<file path="src/rtl/seg7_pkg.sv">
// -----------------------------------------------------------------------------
// seg7_pkg
// Shared definitions for the multiplexed 7-segment driver.
//   SEG_0..SEG_9, SEG_BLANK : segment patterns {a,b,c,d,e,f,g}, MSB = a, 1 = lit
//   bcd_to_seg()            : BCD digit -> segment pattern (10..15 decode blank)
//   pol()                   : applies board polarity (inverts when active_low)
// -----------------------------------------------------------------------------
package seg7_pkg;

    localparam logic [6:0] SEG_0     = 7'b1111110;
    localparam logic [6:0] SEG_1     = 7'b0110000;
    localparam logic [6:0] SEG_2     = 7'b1101101;
    localparam logic [6:0] SEG_3     = 7'b1111001;
    localparam logic [6:0] SEG_4     = 7'b0110011;
    localparam logic [6:0] SEG_5     = 7'b1011011;
    localparam logic [6:0] SEG_6     = 7'b1011111;
    localparam logic [6:0] SEG_7     = 7'b1110000;
    localparam logic [6:0] SEG_8     = 7'b1111111;
    localparam logic [6:0] SEG_9     = 7'b1111011;
    localparam logic [6:0] SEG_BLANK = 7'b0000000;

    function automatic logic [6:0] bcd_to_seg(input logic [3:0] d);
        logic [6:0] s;
        case (d)
            4'd0:    s = SEG_0;
            4'd1:    s = SEG_1;
            4'd2:    s = SEG_2;
            4'd3:    s = SEG_3;
            4'd4:    s = SEG_4;
            4'd5:    s = SEG_5;
            4'd6:    s = SEG_6;
            4'd7:    s = SEG_7;
            4'd8:    s = SEG_8;
            4'd9:    s = SEG_9;
            default: s = SEG_BLANK;
        endcase
        return s;
    endfunction

    // 8 bits wide so it serves both the 7-bit segment bus and up to 8 digit selects.
    function automatic logic [7:0] pol(input logic [7:0] v, input logic active_low);
        return active_low ? ~v : v;
    endfunction

endpackage

</file>
<file path="src/rtl/seg7_scan_driver_if.sv">
// -----------------------------------------------------------------------------
// seg7_scan_driver_if
// Bundle between the BCD producer and the scan driver.
//   bcd_in[4*NUM_DIGITS] : digit i at [4i+3:4i], digit 0 rightmost
//   load                 : capture bcd_in into the driver's shadow copy
//   blank_lz             : enable leading-zero blanking
//   blink_mask[NUM_DIGITS]: per-digit blink enable
//   seg_out[7]           : shared segment bus {a..g}, polarity adjusted
//   dig_sel[NUM_DIGITS]  : one-hot digit enable, polarity adjusted
//   frame_done           : one-cycle pulse per completed scan frame
// master = producer side, slave = driver side.
// -----------------------------------------------------------------------------
interface seg7_scan_driver_if #(
    parameter int NUM_DIGITS = 4
);
    logic [4*NUM_DIGITS-1:0] bcd_in;
    logic                    load;
    logic                    blank_lz;
    logic [NUM_DIGITS-1:0]   blink_mask;
    logic [6:0]              seg_out;
    logic [NUM_DIGITS-1:0]   dig_sel;
    logic                    frame_done;

    modport master (
        output bcd_in, load, blank_lz, blink_mask,
        input  seg_out, dig_sel, frame_done
    );

    modport slave (
        input  bcd_in, load, blank_lz, blink_mask,
        output seg_out, dig_sel, frame_done
    );
endinterface

</file>
<file path="src/rtl/seg7_lz_blank.sv">
// -----------------------------------------------------------------------------
// seg7_lz_blank
// Combinational leading-zero detector.
//   digits[4*NUM_DIGITS] : shadow BCD digits, digit 0 least significant
//   blank_lz             : enable
//   lz_blank[NUM_DIGITS] : bit i = 1 when digit i and everything above it is 0;
//                          digit 0 is never blanked so a zero value still shows "0"
// -----------------------------------------------------------------------------
module seg7_lz_blank #(
    parameter int NUM_DIGITS = 4
) (
    input  logic [4*NUM_DIGITS-1:0] digits,
    input  logic                    blank_lz,
    output logic [NUM_DIGITS-1:0]   lz_blank
);
    logic seen_nonzero;

    // Prefix-OR walking down from the most significant digit.
    always_comb begin
        lz_blank     = '0;
        seen_nonzero = 1'b0;
        for (int i = NUM_DIGITS - 1; i >= 0; i--) begin
            seen_nonzero = seen_nonzero | (digits[4*i +: 4] != 4'd0);
            lz_blank[i]  = blank_lz & ~seen_nonzero & (i != 0);
        end
    end
endmodule

</file>
<file path="src/rtl/seg7_scan_driver.sv">
// -----------------------------------------------------------------------------
// seg7_scan_driver
// Time-multiplexed N-digit 7-segment driver with leading-zero blanking,
// per-digit blink, output polarity select and a dead cycle at the start of
// every digit slot to suppress ghosting.
//   clk, rst : clock, asynchronous active-high reset
//   bus      : seg7_scan_driver_if.slave (bcd_in/load/blank_lz/blink_mask in,
//              seg_out/dig_sel/frame_done out, all outputs registered)
// -----------------------------------------------------------------------------
module seg7_scan_driver
    import seg7_pkg::*;
#(
    parameter int NUM_DIGITS   = 4,
    parameter int SCAN_DIV     = 1000,
    parameter int BLINK_FRAMES = 250,
    parameter bit ACTIVE_LOW   = 1'b0
) (
    input logic               clk,
    input logic               rst,
    seg7_scan_driver_if.slave bus
);
    localparam int SCW = $clog2(SCAN_DIV);
    localparam int IDW = (NUM_DIGITS > 1) ? $clog2(NUM_DIGITS) : 1;
    localparam int FCW = (BLINK_FRAMES > 1) ? $clog2(BLINK_FRAMES) : 1;

    localparam logic [SCW-1:0]        SC_LAST  = SCW'(SCAN_DIV - 1);
    localparam logic [IDW-1:0]        IDX_LAST = IDW'(NUM_DIGITS - 1);
    localparam logic [FCW-1:0]        FC_LAST  = FCW'(BLINK_FRAMES - 1);
    localparam logic [6:0]            SEG_OFF  = 7'(pol(8'h00, ACTIVE_LOW));
    localparam logic [NUM_DIGITS-1:0] DIG_OFF  = NUM_DIGITS'(pol(8'h00, ACTIVE_LOW));

    logic [4*NUM_DIGITS-1:0] shadow;
    logic [SCW-1:0]          scan_cnt;
    logic [IDW-1:0]          idx;
    logic [FCW-1:0]          frame_cnt;
    logic                    blink_phase;

    logic [6:0]              seg_p1;
    logic [NUM_DIGITS-1:0]   dig_sel_p1;
    logic                    frame_done_p1;

    logic [NUM_DIGITS-1:0]   lz_blank;
    logic                    slot_end;
    logic                    frame_end;
    logic [3:0]              cur_digit;
    logic                    cur_blank;
    logic [6:0]              cur_pattern;
    logic [NUM_DIGITS-1:0]   cur_onehot;

    seg7_lz_blank #(.NUM_DIGITS(NUM_DIGITS)) u_lz_blank (
        .digits   (shadow),
        .blank_lz (bus.blank_lz),
        .lz_blank (lz_blank)
    );

    // ---- stage p0: scan position and pattern of the digit currently scanned ----
    assign slot_end    = (scan_cnt == SC_LAST);
    assign frame_end   = slot_end && (idx == IDX_LAST);
    assign cur_digit   = shadow[{idx, 2'b00} +: 4];
    assign cur_blank   = lz_blank[idx] | (bus.blink_mask[idx] & blink_phase);
    assign cur_pattern = cur_blank ? SEG_BLANK : bcd_to_seg(cur_digit);
    assign cur_onehot  = NUM_DIGITS'(1) << idx;

    always_ff @(posedge clk or posedge rst) begin
        if (rst) begin
            shadow        <= '0;
            scan_cnt      <= '0;
            idx           <= '0;
            frame_cnt     <= '0;
            blink_phase   <= 1'b0;
            frame_done_p1 <= 1'b0;
            seg_p1        <= SEG_OFF;
            dig_sel_p1    <= DIG_OFF;
        end else begin
            if (bus.load) begin
                shadow <= bus.bcd_in;
            end

            if (slot_end) begin
                scan_cnt <= '0;
                idx      <= (idx == IDX_LAST) ? '0 : idx + 1'b1;
            end else begin
                scan_cnt <= scan_cnt + 1'b1;
            end

            if (frame_end) begin
                if (frame_cnt == FC_LAST) begin
                    frame_cnt   <= '0;
                    blink_phase <= ~blink_phase;
                end else begin
                    frame_cnt <= frame_cnt + 1'b1;
                end
            end

            // ---- stage p1: registered pin drivers ----
            frame_done_p1 <= frame_end;
            seg_p1        <= 7'(pol({1'b0, cur_pattern}, ACTIVE_LOW));
            // scan_cnt == 0 is the first cycle of a slot: keep every digit off.
            dig_sel_p1    <= (scan_cnt == '0) ? DIG_OFF
                                              : NUM_DIGITS'(pol(8'(cur_onehot), ACTIVE_LOW));
        end
    end

    assign bus.seg_out    = seg_p1;
    assign bus.dig_sel    = dig_sel_p1;
    assign bus.frame_done = frame_done_p1;
endmodule

</file>
<file path="src/flat_wrapper.sv">
// flat-port wrapper written by rule: the top's interface ports become plain ports
module seg7_scan_driver_flat import seg7_pkg::*;
#(
    parameter int NUM_DIGITS   = 4,
    parameter int SCAN_DIV     = 1000,
    parameter int BLINK_FRAMES = 250,
    parameter bit ACTIVE_LOW   = 1'b0
)
  (clk, rst, bus_bcd_in, bus_load, bus_blank_lz, bus_blink_mask, bus_seg_out, bus_dig_sel, bus_frame_done);
  seg7_scan_driver_if #(.NUM_DIGITS(NUM_DIGITS)) bus_i ();
  input logic clk;
  input logic rst;
  input wire logic [$bits(bus_i.bcd_in)-1:0] bus_bcd_in;
  input wire logic [$bits(bus_i.load)-1:0] bus_load;
  input wire logic [$bits(bus_i.blank_lz)-1:0] bus_blank_lz;
  input wire logic [$bits(bus_i.blink_mask)-1:0] bus_blink_mask;
  output wire logic [$bits(bus_i.seg_out)-1:0] bus_seg_out;
  output wire logic [$bits(bus_i.dig_sel)-1:0] bus_dig_sel;
  output wire logic [$bits(bus_i.frame_done)-1:0] bus_frame_done;
  assign bus_i.bcd_in = bus_bcd_in;
  assign bus_i.load = bus_load;
  assign bus_i.blank_lz = bus_blank_lz;
  assign bus_i.blink_mask = bus_blink_mask;
  assign bus_seg_out = bus_i.seg_out;
  assign bus_dig_sel = bus_i.dig_sel;
  assign bus_frame_done = bus_i.frame_done;
  seg7_scan_driver #(.NUM_DIGITS(NUM_DIGITS), .SCAN_DIV(SCAN_DIV), .BLINK_FRAMES(BLINK_FRAMES), .ACTIVE_LOW(ACTIVE_LOW)) u_core (.clk(clk), .rst(rst), .bus(bus_i));
endmodule
</file>
<file path="config.mk">
export PLATFORM = ihp-sg13g2
export DESIGN_NAME = seg7_scan_driver_flat
export DESIGN_NICKNAME = d
export VERILOG_FILES = /design/src/rtl/seg7_pkg.sv /design/src/rtl/seg7_scan_driver_if.sv /design/src/rtl/seg7_lz_blank.sv /design/src/rtl/seg7_scan_driver.sv /design/src/flat_wrapper.sv
export SDC_FILE = /design/constraint.sdc
export NUM_CORES = 1
export LEC_CHECK = 0
export ABC_AREA = 0
export BUFFER_PORTS_ARGS = -buffer_cell sg13g2_buf_2
export CORE_UTILIZATION = 35
export DETAILED_ROUTE_END_ITERATION = 8
export GPL_ROUTABILITY_DRIVEN = 0
export MAX_ROUTING_LAYER = Metal4
export SLEW_MARGIN = 20
export SYNTH_ARGS = -nofsm -noshare
export SYNTH_HDL_FRONTEND = slang
export SYNTH_SLANG_ARGS = --single-unit
</file>
<file path="constraint.sdc">
create_clock -name clk -period 2.1 [get_ports clk]
set_input_delay 0.525 -clock clk [delete_from_list [all_inputs] [get_ports clk]]
set_output_delay 0.525 -clock clk [all_outputs]
set_load 0.005 [all_outputs]
</file>
; ---- Word level (Yosys, flattened, before mapping)
; Memory sizes are Yosys's and may differ from the RTL's.
; Index checks and enable logic that the tools add are counted.
; Widths: inputs -> output; s select.
[totals]
register_bits = 49
mem_bits_ro = 112
input_bits = 24
out_inout_bits = 12
mem_count = 1
[mem_list]
columns = name, depth, width, rd, rd_clocked_by_memory_dff, write_ports, line
row1 = (no name shown), 16, 7, 1, 0, 0, seg7_pkg.sv:24  ; case (d)
[op_classes]
addsub = 3
magnitude_cmp = 1
eq_ne = 3
n_shift = 2
muxes = 9
n_bitwise = 11
n_reduce_logical = 6
[ops]
columns = cell, count
row1 = $shiftx 16x5->4, 1
row2 = $reduce_bool 4->1, 3
row3 = $add 10x1->10 const B, 1
row4 = $eq 10x10->1 const B, 1
row5 = $logic_not 10->1, 1
row6 = $mux 10, 1
row7 = $add 8x1->8 const B, 1
row8 = $eq 8x8->1 const B, 1
row9 = $mux 8, 1
row10 = $mux 7, 1
row11 = $and 1x1->1, 4
row12 = $bmux 1 s2, 2
row13 = $mux 4, 1
row14 = $not 1->1, 4
row15 = $shl 1x2->4 const A, 1
row16 = $lt 2x3->1 const B, 1
row17 = $or 1x1->1, 3
row18 = $add 2x1->2 const B, 1
row19 = $eq 2x2->1 const B, 1
row20 = $mux 1, 2
row21 = $mux 2, 1
row22 = $reduce_and 2->1, 1
row23 = $logic_and 1x1->1, 1

; ---- Logic depth before layout (Yosys ltp)
; Gate-level depths: netlist of run 1.
[depth]
ltp_word = 9
mapped_depth = 8
mapped_depth_nobuf = 5

; ---- By module
; Synthesis of run 1 repeated with hierarchy kept, for this count alone.
[unflattened]
cells_unflattened = 205
hier_area_um2 = 4283.8
[by_module_without_submodules]
columns = mod, n_inst, cells_each, area_per_inst_um2, seq_area_each_um2
row1 = seg7_scan_driver, 1, 197, 4194.9, 2400.5
row2 = seg7_lz_blank, 1, 8, 88.9, 0.0

; ---- Worst setup path after synthesis of run 1
; Ideal clock, no wire load.
[synth_path]
path_type = input to register
start = input port bus_load
end = register u_core.shadow[15]
setup_time_ns = 0.122
t_arrival_ns = 1.100
required_time_ns = 1.978
slack_ns = 0.878
cell_stages = 3
n_path_buf = 2
path_cell_list = buf_1 > buf_1 > mux2_1
[synth_rtl]
columns = element, line
row1 = from (decl), flat_wrapper.sv:14  ; input wire logic [$bits(bus_i.load)-1:0] bus_load;
row2 = to (signal assigned), seg7_scan_driver.sv:76  ; shadow <= bus.bcd_in;
row3 = to (decl), seg7_scan_driver.sv:32  ; logic [4*NUM_DIGITS-1:0] shadow;
; No word-level cell between the ends.

; ---- Worst setup path after layout of run 1
[layout_path]
start = register u_core.idx[0]
end = register u_core.seg_p1[6], in the netlist u_core.bus.seg_out[6]
[layout_between]
elab_chain_cells = 5
word_cells_on_any_way = 9
[layout_lines]
columns = element, line
row1 = from (decl), seg7_scan_driver.sv:34  ; logic [IDW-1:0] idx;
row2 = from (signal assigned), seg7_scan_driver.sv:81  ; idx <= (idx == IDX_LAST) ? '0 : idx + 1'b1;
row3 = "parallel branches: the longest is 4 deep, another holds $mem_v2 16x7", --
row4 = $mux 7 (*), seg7_scan_driver.sv:61  ; assign cur_pattern = cur_blank ? SEG_BLANK : bcd_to_seg(cur_digit);
row5 = named net u_core.cur_pattern[6], seg7_scan_driver.sv:47  ; logic [6:0] cur_pattern;
row6 = to (signal assigned), seg7_scan_driver.sv:97  ; seg_p1 <= 7'(pol({1'b0, cur_pattern}, ACTIVE_LOW));
row7 = to (decl), seg7_scan_driver.sv:38  ; logic [6:0] seg_p1;
; Mark *: on every way through the listed nets, which the timed path passes. The select of a mux whose other input is x is not followed.
; A chain may end at the register's enable or synchronous reset.

==> metrics, run 1 <==
Cells after Synth=200; CP max stage cell=mux4_1; vias in the first global route=1694; maxcap violations=0; WL final=6520 um; CTS sink count=49; share of cells above drive strength 1=18.4%; crit path DAT=1.56 ns; setup violators final=0; number of DRC markers in iteration 0=75; CTS resizes=0; reg2reg start=u_core.idx[0]; Slew Limit Headroom=82.5%; leakage=0.452 uW; Fin. Hold Viols=0; main combinational cell family by area after synthesis=simple AND/OR/NAND/NOR gates; global-route wire length before repair=10500 um; Final min period=1.45 ns; #FFs+latches synth=49; setup TNS=0 ns; Metal2 GRT Util=10.7%; status=completed; Synth cell types=31; fin util=40.3%; clock buffer count from CTS=9; DRT Pass-1 Iters=4; # nets final=274; clk slew on worst S/H paths=0.05 ns; Port Buffers=35; HPWL Detailed=4890 um; area delta synth->final=10.3%; Metal3 usage=7.35%; antenna cells=0; antenna viol nets, final=0; Die Width=145 um; CP Launch Point=u_core.idx[0]; Syn Area/Cell=21.1 sq um; postcts setup bufs=0; largest net degree at the start of global routing=9; io pins=36; critical path launch point type=flip-flop; Req. time, crit path=2.21 ns; R2R depth=6; Core Region=11600 sq um; Rows=28; Root Buffer=buf_4; maximum clock insertion buffer count=2; Crit Path Class=reg -> reg; register area=2400 sq um; total track usage=6.15%; Post-Syn Nets=224; fin. max-slew vios=0; # Taps=0; H-tree depth=3; Power Dens Cells=388 nW/um^2; flop2flop setup slack=0.65 ns; Inst Count DP=239; post-synthesis cell area=4230 sq um; sequential area share after synthesis=56.8%; crit path capture=u_core.bus.seg_out[6]; DR DRC count=0; Metal4 Resource Use GR=0%; Die Ht=145 um; critical path peak fanout=8; # fillers=719; Routed wire per std cell=25.6 um; most common flop cell mapped by yosys=dfrbpq_1; Clk Latency, worst-skew pair=0.24 ns; fmax=0.690 GHz; clock skew=0.00779 ns; busiest grt layer=Metal2; vias per inst=6.25; CTS tree=done; Starting Density=36.5%; initial antenna violation count=0; worst hold path class=reg -> reg; total grt overflow=0; r2r endpoint=u_core.bus.seg_out[6]; XOR/XNOR Fraction of Synth Area=4.80%; post-synthesis simple-gate area fraction=15.3%; Cell Chain, Critical Path=buf_1 > mux4_1 > mux2_1 > or2_1 > o21ai_1 > nor2b_1; crit share post-route=69.0%; setup ws final=0.651 ns; CP peak stage delay=0.38 ns; Compound-Gate Fraction of Synth Area=6.65%; Peak VDD IR=2660 uV; max-fanout violation count=0; die area=21000 sq um; RSZ-0062 raised after global routing=no; Yosys warnings=1; DP Worst Slack=0.698 ns; post-synthesis mux area share=11.8%; Vias=1595; # hold bufs at CTS=0; Cell Count, Final, Fillers Out=255; area of the multi-input gates=1630 sq um; total power=1810 uW; Worst-Margin Slew=0.438 ns; Crit. End Element=flip-flop
[power breakdown]
group / switching, uW / internal (uW)
registers: 17.3 / 1300
clock network: 211 / 168
logic: 50.5 / 65.2
[metrics by stage]
step                hold slack (ns)  area [sq um]
finish                        0.288          4660
global route                  0.311          4660
CTS                           0.291          4660
detailed placement            0.277          4490
global placement              0.279          4490
floorplan                     0.260          4230
[logic make-up after synthesis]
group | Yosys count
buffers and inverters | 18
XOR/XNOR | 14
AO/OA/AOI/OAI | 28
AND/OR/NAND/NOR | 69
flip-flops | 49
multiplexers | 22
[routing by layer]
| layer | share of wire, % | wire, um | up-vias |
|---|---|---|---|
| Metal2 | 52 | 3410 | 729 |
| Metal4 | 0.67 | 44 | 0 |
| Metal3 | 47 | 3070 | 10 |
| Metal5 | 0 | 0 | - |
| Metal1 | - | - | 856 |
[Yosys cell counts, types with 2 or more instances]
cell | count | area share [%]
xnor2_1 | 9 | 3.1
o21ai_1 | 13 | 2.8
nand2b_1 | 4 | 0.86
and2_1 | 3 | 0.64
a221oi_1 | 3 | 1.0
dfrbpq_1 | 49 | 57
nor3_1 | 8 | 1.7
nand3_1 | 6 | 1.3
nand2_1 | 11 | 1.9
buf_8 | 4 | 2.2
buf_1 | 3 | 0.51
and3_1 | 2 | 0.60
xor2_1 | 5 | 1.7
a21oi_1 | 9 | 1.9
nand4_1 | 3 | 0.77
nor2b_1 | 5 | 1.1
buf_4 | 2 | 0.69
mux2_1 | 17 | 7.3
or2_1 | 3 | 0.64
nor2_1 | 12 | 2.1
mux4_1 | 5 | 4.5
a21o_1 | 3 | 0.90
and4_1 | 2 | 0.69
inv_1 | 8 | 1.0
nor4_1 | 5 | 1.3
[cell usage in the layout (no fill, tap or decap)]
master and n:
and4_1 2, nor2b_1 5, mux2_1 17, nand2_1 11, buf_1 14, xor2_1 5
nor4_1 5, nand4_1 3, nor2_1 12, buf_2 35, nor4_2 1, a21oi_1 9
buf_4 9, nand3b_1 1, dfrbpq_1 49, and3_1 2, or2_2 1, nor3_1 8
xnor2_1 9, and2_1 3, inv_1 15, nand3_1 6, mux4_1 5, o21ai_1 13
or4_2 1, or2_1 3, a21o_1 3, or4_1 1, a221oi_1 3, nand2b_1 4
[critical path, delay by kind of cell (launching register included)]
| family | cells | cell delay (ns) |
|---|---|---|
| compound gates | 1 | 0.04 |
| buf+inv | 1 | 0.27 |
| flops | 1 | 0.26 |
| mux | 2 | 0.53 |
| simple gates | 2 | 0.21 |
[final cells by class]
class	instances	share of cell area (%)
Clock inverter	7	0.817
Sequential cell	49	51.5
Clock buffer	9	2.80
Inverter	8	0.934
Timing Repair Buffer	49	8.99
Multi-Input combinational cell	133	35.0
[flip-flops by register name, summed over array words and instances (netlist names)]
signal	count
u_core.shadow	16
u_core.scan_cnt	10
u_core.frame_cnt	8
u_core.bus.seg_out	7
u_core.bus.dig_sel	4
u_core.idx	2
u_core.blink_phase	1
u_core.bus.frame_done	1
[how the worst min path moves through the flow]
stage / endpoint / start / cells after the start
floorplan: u_core.blink_phase / u_core.blink_phase / 1
global placement: u_core.blink_phase / u_core.blink_phase / 1
detailed placement: u_core.blink_phase / u_core.blink_phase / 1
CTS: u_core.blink_phase / u_core.blink_phase / 1
global route: u_core.blink_phase / u_core.blink_phase / 1
finish: u_core.blink_phase / u_core.blink_phase / 1
Note: power is estimated with default switching activity, not from simulation.
==> run 2, diff against run 1 <==
==> constraint.sdc (replaced) <==
create_clock -name clk -period 1.4 [get_ports clk]
set_input_delay 0.35 -clock clk [delete_from_list [all_inputs] [get_ports clk]]
set_output_delay 0.35 -clock clk [all_outputs]
set_load 0.005 [all_outputs]
==> run 2 against run 1 <==
Count of clock-buffer cells in the layout stayed put. Wire length rose by 1.5%. Sequential power rose by 50%. Total power up 49%. Cell area increased by 0.89%. Clock power increased by 45%. Largest power group unchanged. Highest routed layer unchanged.
==> metrics, run 2 (synthesis results as in run 1) <==
crit-path leading delay family=flip-flops (was multiplexers); CP max stage cell=dfrbpq_1 (was mux4_1); vias in the first global route=1669 (was 1694); CTS sink count=49 (unchanged); crit share post-route=90.8% (was 69.0%); DR DRC count=0 (unchanged); leakage=0.451 uW (was 0.452 uW); Comb pwr share=6.6% (was 6.4%); Vias=1640 (was 1595); r2r endpoint=u_core.bus.seg_out[0] (was u_core.bus.seg_out[6]); worst hold path class=reg -> reg (unchanged); fmax=0.787 GHz (was 0.690 GHz); Crit. End Element=flip-flop (unchanged); status=completed (unchanged); area delta synth->final=11.2% (was 10.3%); Fin. Hold Viols=0 (unchanged); Top reg by flops=u_core.shadow (unchanged); maximum clock insertion buffer count=2 (unchanged); number of DRC markers in iteration 0=158 (was 75); top flop regs=u_core.shadow x16, u_core.scan_cnt x10, u_core.frame_cnt x8 (unchanged); Clk pwr share=20.3% (was 20.9%); CTS resizes=0 (unchanged); Cell Chain, Critical Path=buf_1 > mux4_1 > a21o_1 > nor4_1 (was buf_1 > mux4_1 > mux2_1 > or2_1 > o21ai_1 > nor2b_1); # Taps=0 (unchanged); Core Region=11600 sq um (unchanged); global-route wire length before repair=10500 um (unchanged); HPWL Detailed=5130 um (was 4890 um); Switching Power=404 uW (was 278 uW); switching share of power=14.9% (was 15.4%); WL final=6620 um (was 6520 um); Crit path depth=4 (was 6); Peak VDD IR=5060 uV (was 2660 uV); antenna cells=0 (unchanged); # nets final=278 (was 274); Die Ht=145 um (unchanged); Internal=2300 uW (was 1530 uW); CP Launch Point=u_core.idx[0] (unchanged); Worst-Margin Slew=0.240 ns (was 0.438 ns); Routed wire per std cell=25.6 um (about the same); clk slew on worst S/H paths=0.05 ns (about the same); setup ws final=0.129 ns (was 0.651 ns); H-tree depth=3 (unchanged); clock buffer count from CTS=9 (unchanged); critical path launch point type=flip-flop (unchanged); CTS tree=done (unchanged); postcts setup bufs=0 (unchanged); Slew Limit Headroom=90.4% (was 82.5%); die area=21000 sq um (unchanged); DP Worst Slack=0.150 ns (was 0.698 ns); max-fanout violation count=0 (unchanged); Final min period=1.27 ns (was 1.45 ns); maxcap violations=0 (unchanged); Clk Latency, worst-skew pair=0.23 ns (was 0.24 ns); flop2flop setup slack=0.13 ns (was 0.65 ns); vias per inst=6.33 (was 6.25); Rows=28 (unchanged); Port Buffers=35 (unchanged); share of cells above drive strength 1=19.7% (was 18.4%); initial antenna violation count=0 (unchanged); crit path DAT=1.37 ns (was 1.56 ns); Root Buffer=buf_4 (unchanged); crit path capture=u_core.bus.seg_out[0] (was u_core.bus.seg_out[6]); fin. max-slew vios=0 (unchanged); Buf/Inv on CP=1 (unchanged); Sequential Power Share=73.1% (was 72.7%); setup TNS=0 ns (unchanged); largest net degree at the start of global routing=9 (unchanged); total grt overflow=0 (unchanged); reg2reg start=u_core.idx[0] (unchanged); Starting Density=36.5% (unchanged); Req. time, crit path=1.49 ns (was 2.21 ns); total track usage=6.24% (was 6.15%); DRT Pass-1 Iters=4 (unchanged); Die Width=145 um (unchanged); leading cell type in the layout, fill and taps excluded=dfrbpq_1 (unchanged); clock skew=0.00439 ns (was 0.00779 ns); # hold bufs at CTS=0 (unchanged); setup violators final=0 (unchanged); Power Dens Cells=575 nW/um^2 (was 388 nW/um^2); max reg flops=16 (unchanged); RSZ-0062 raised after global routing=no (unchanged); critical path peak fanout=8 (unchanged); Crit Path Class=reg -> reg (unchanged); # fillers=715 (was 719); CP peak stage delay=0.30 ns (was 0.38 ns); R2R depth=4 (was 6); io pins=36 (unchanged); antenna viol nets, final=0 (unchanged); most frequent cells in the layout=49 x dfrbpq_1, 37 x buf_2, 17 x mux2_1 (was 49 x dfrbpq_1, 35 x buf_2, 17 x mux2_1)
[run 2: area by class of cell]
class | count | area (sq um) | share of cell area (%)
Sequential cell | 49 | 2400 | 51.0
Multi-Input combinational cell | 133 | 1630 | 34.7
Timing Repair Buffer | 53 | 459 | 9.76
Clock buffer | 9 | 131 | 2.78
Inverter | 8 | 45.4 | 0.964
Clock inverter | 7 | 38.1 | 0.810
[run 2: metrics by stage]
stage | std cells | hold slack [ns] | total power [uW] | instance area (sq um) | util (%)
4_1_cts | 259 | 0.290 | 2730 | 4700 | 40.6
2_1_floorplan | 200 | 0.260 | 2100 | 4230 | -
5_1_grt | 259 | 0.277 | 2810 | 4700 | 40.6
3_3_place_gp | 243 | 0.276 | 2180 | 4540 | 39.2
6_report | 259 | 0.291 | 2710 | 4700 | 40.6
3_5_place_dp | 243 | 0.276 | 2180 | 4540 | 39.2
[run 2: per-layer routing]
| layer | vias to the layer above | GRT usage, % | wire length (um) |
|---|---|---|---|
| Metal4 | 0 | 0 | 150 |
| Metal1 | 864 | - | - |
| Metal3 | 40 | 7.35 | 3160 |
| Metal2 | 736 | 11.0 | 3310 |
| Metal5 | - | - | 0 |
[run 2: power groups by stage]
stage          clock, uW  combinational, uW  sequential, uW
6_report             550                179            1980
5_1_grt              630                199            1980
4_1_cts              574                183            1980
3_5_place_dp           0                181            2000
3_3_place_gp           0                179            2000
2_1_floorplan          0                104            1990
[run 2: worst min-delay path by stage]
stage	slack, ns	depth (start not counted)	to	from
after CTS	0.29	2	u_core.shadow[4]	bus_bcd_in[4]
final	0.29	1	u_core.blink_phase	u_core.blink_phase
after floorplan	0.26	1	u_core.blink_phase	u_core.blink_phase
after detailed placement	0.28	1	u_core.blink_phase	u_core.blink_phase
after global routing	0.28	2	u_core.shadow[4]	bus_bcd_in[4]
after global placement	0.28	1	u_core.blink_phase	u_core.blink_phase
[run 2: worst register-to-register path, stage delays in order (launching register included)]
cell      delay (ns)
dfrbpq_1        0.30
buf_1           0.22
mux4_1          0.27
a21o_1          0.19
nor4_1          0.16
==> run 3, diff against run 2 <==
--- a/config.mk
+++ b/config.mk
@@ -7,10 +7,11 @@
 export LEC_CHECK = 0
 export ABC_AREA = 0
 export BUFFER_PORTS_ARGS = -buffer_cell sg13g2_buf_2
-export CORE_UTILIZATION = 35
+export CORE_UTILIZATION = 56
 export DETAILED_ROUTE_END_ITERATION = 8
 export GPL_ROUTABILITY_DRIVEN = 0
 export MAX_ROUTING_LAYER = Metal4
+export PLACE_DENSITY = 0.81
 export SLEW_MARGIN = 20
 export SYNTH_ARGS = -nofsm -noshare
 export SYNTH_HDL_FRONTEND = slang
==> run 3 against run 2 <==
Die area is 29% lower. Highest routed layer unchanged. Combinational power is 3% higher. Cell area is 0.93% higher. Register-to-register slack worse by 0.05 ns. Sequential share of layout area is 0.47 points lower. Largest power group unchanged.
==> metrics, run 3 (synthesis results as in run 1) <==
status=completed (unchanged); # Taps=0 (unchanged); DRT Pass-1 Iters=4 (unchanged); critical path launch point type=flip-flop (unchanged); io pins=36 (unchanged); area delta synth->final=12.3% (was 11.2%); vias in the first global route=1676 (was 1669); maximum clock insertion buffer count=2 (unchanged); leading cell type in the layout, fill and taps excluded=dfrbpq_1 (unchanged); Routed wire per std cell=25.7 um (was 25.6 um); reg2reg start=u_core.scan_cnt[6] (was u_core.idx[0]); top flop regs=u_core.shadow x16, u_core.scan_cnt x10, u_core.frame_cnt x8 (unchanged); flop2flop setup slack=0.08 ns (was 0.13 ns); crit path DAT=1.43 ns (was 1.37 ns); Crit Path Class=reg -> reg (unchanged); vias per inst=6.25 (was 6.33); global-route wire length before repair=10600 um (was 10500 um); maxcap violations=0 (unchanged); max-fanout violation count=0 (unchanged); Die Ht=122 um (was 145 um); WL final=6790 um (was 6620 um); HPWL Detailed=5030 um (was 5130 um); Final min period=1.32 ns (was 1.27 ns); setup violators final=0 (unchanged); CP max stage cell=nor4_2 (was dfrbpq_1); total track usage=9.05% (was 6.24%); critical path peak fanout=5 (was 8); max reg flops=16 (unchanged); clk slew on worst S/H paths=0.05 ns (about the same); Starting Density=58.9% (was 36.5%); largest net degree at the start of global routing=9 (unchanged); fin util=66.1% (was 40.6%); Cell Chain, Critical Path=nand3_1 > nor4_2 > and4_2 > buf_1 > nand2_1 > xnor2_1 (was buf_1 > mux4_1 > a21o_1 > nor4_1); Worst-Margin Slew=0.406 ns (was 0.240 ns); R2R depth=6 (was 4); crit share post-route=94.2% (was 90.8%); fmax=0.758 GHz (was 0.787 GHz); worst hold path class=reg -> reg (unchanged); DP Worst Slack=0.101 ns (was 0.150 ns); Rows=22 (was 28); Die Width=122 um (was 145 um); WHS Path Cells=1 (unchanged); fin. max-slew vios=0 (unchanged); CP peak stage delay=0.27 ns (was 0.30 ns); setup TNS=0 ns (unchanged); initial antenna violation count=0 (unchanged); leakage=0.177 uW (was 0.451 uW); CTS tree=done (unchanged); number of DRC markers in iteration 0=106 (was 158); H-tree depth=3 (unchanged); Core Region=7190 sq um (was 11600 sq um); total grt overflow=0 (unchanged); # nets final=283 (was 278); Clk Latency, worst-skew pair=0.23 ns (about the same); antenna cells=0 (unchanged); Fin. Hold Viols=0 (unchanged); Top reg by flops=u_core.shadow (unchanged); Root Buffer=buf_4 (unchanged); Hold Crit Start=u_core.scan_cnt[4] (was u_core.blink_phase); Port Buffers=35 (unchanged); setup ws final=0.0812 ns (was 0.129 ns); clock buffer count from CTS=9 (unchanged); r2r endpoint=u_core.blink_phase (was u_core.bus.seg_out[0]); die area=14900 sq um (was 21000 sq um); share of cells above drive strength 1=18.9% (was 19.7%); most frequent cells in the layout=49 x dfrbpq_1, 35 x buf_2, 22 x buf_1 (was 49 x dfrbpq_1, 37 x buf_2, 17 x mux2_1); RSZ-0062 raised after global routing=no (unchanged); Peak VDD IR=3840 uV (was 5060 uV); Slew Limit Headroom=83.8% (was 90.4%); Req. time, crit path=1.51 ns (was 1.49 ns); DR DRC count=0 (unchanged); Crit. End Element=flip-flop (unchanged); Vias=1650 (was 1640); CTS sink count=49 (unchanged); Power Dens Cells=573 nW/um^2 (was 575 nW/um^2); antenna viol nets, final=0 (unchanged); Hold Path End=u_core.scan_cnt[4] (was u_core.blink_phase); clock skew=0.00420 ns (was 0.00439 ns)
## run 3: changes by cell type in the layout (fill, tap and decap cells not counted)
cell    before  now
and4_1       2    1
and4_2       0    1
buf_1       15   22
buf_2       37   35
buf_4       10    9
buf_8        0    1
## run 3: layout make-up
cell class / instances / area, sq um
fillers: 352 / 2440
flip-flops and latches: 49 / 2400
multi-input cells: 133 / 1630
repair buffers: 58 / 501
clock buffers: 9 / 131
inverters: 8 / 45.4
clock inverters: 7 / 38.1
## run 3: through the flow
stage	cell area [sq um]	hold slack, ns	total power [uW]	cells
global route	4750	0.288	2800	264
global placement	4560	0.274	2180	245
detailed placement	4560	0.275	2190	245
finish	4750	0.308	2720	264
floorplan	4230	0.260	2100	200
CTS	4720	0.298	2740	261
## run 3: worst max path at each step
| stage | start | depth (start not counted) | endpoint | slack [ns] |
|---|---|---|---|---|
| 2_1_floorplan | u_core.scan_cnt[6] | 7 | u_core.frame_cnt[6] | 0.25 |
| 5_1_grt | u_core.scan_cnt[6] | 6 | u_core.frame_cnt[6] | 0.003 |
| 4_1_cts | u_core.scan_cnt[0] | 5 | u_core.frame_cnt[1] | 0.08 |
| 3_3_place_gp | u_core.scan_cnt[0] | 5 | u_core.frame_cnt[3] | 0.17 |
| 6_report | u_core.scan_cnt[6] | 6 | u_core.blink_phase | 0.08 |
| 3_5_place_dp | u_core.scan_cnt[0] | 5 | u_core.frame_cnt[1] | 0.10 |
## run 3: per-layer routing
layer	track usage (%)	wire length [um]	up-vias	share of wire, %
Metal1	-	-	870	-
Metal2	16.8	3700	742	54
Metal3	10.1	2860	38	42
Metal4	0	231	0	3.4
Metal5	-	0	-	0
## run 3: where the power goes
group,total (uW),switching (uW),internal [uW]
logic,185,82.6,102
registers,1980,27.7,1950
clock network,557,305,252
## run 3: critical path, delay by kind of cell, from the launching register on
family | cells | cell delay, ns
DFF | 1 | 0.24
xor gates and xnor gates | 1 | 0.12
buffers and inverters | 1 | 0.09
and+or+nand+nor | 4 | 0.76
## run 3: what timing repair did
item | CTS | global route
gates resized for setup | 0 | 1
setup endpoints to repair | 0 | 1
hold endpoints to repair | 0 | 0
hold buffers | 0 | 0
setup buffers | 0 | 3
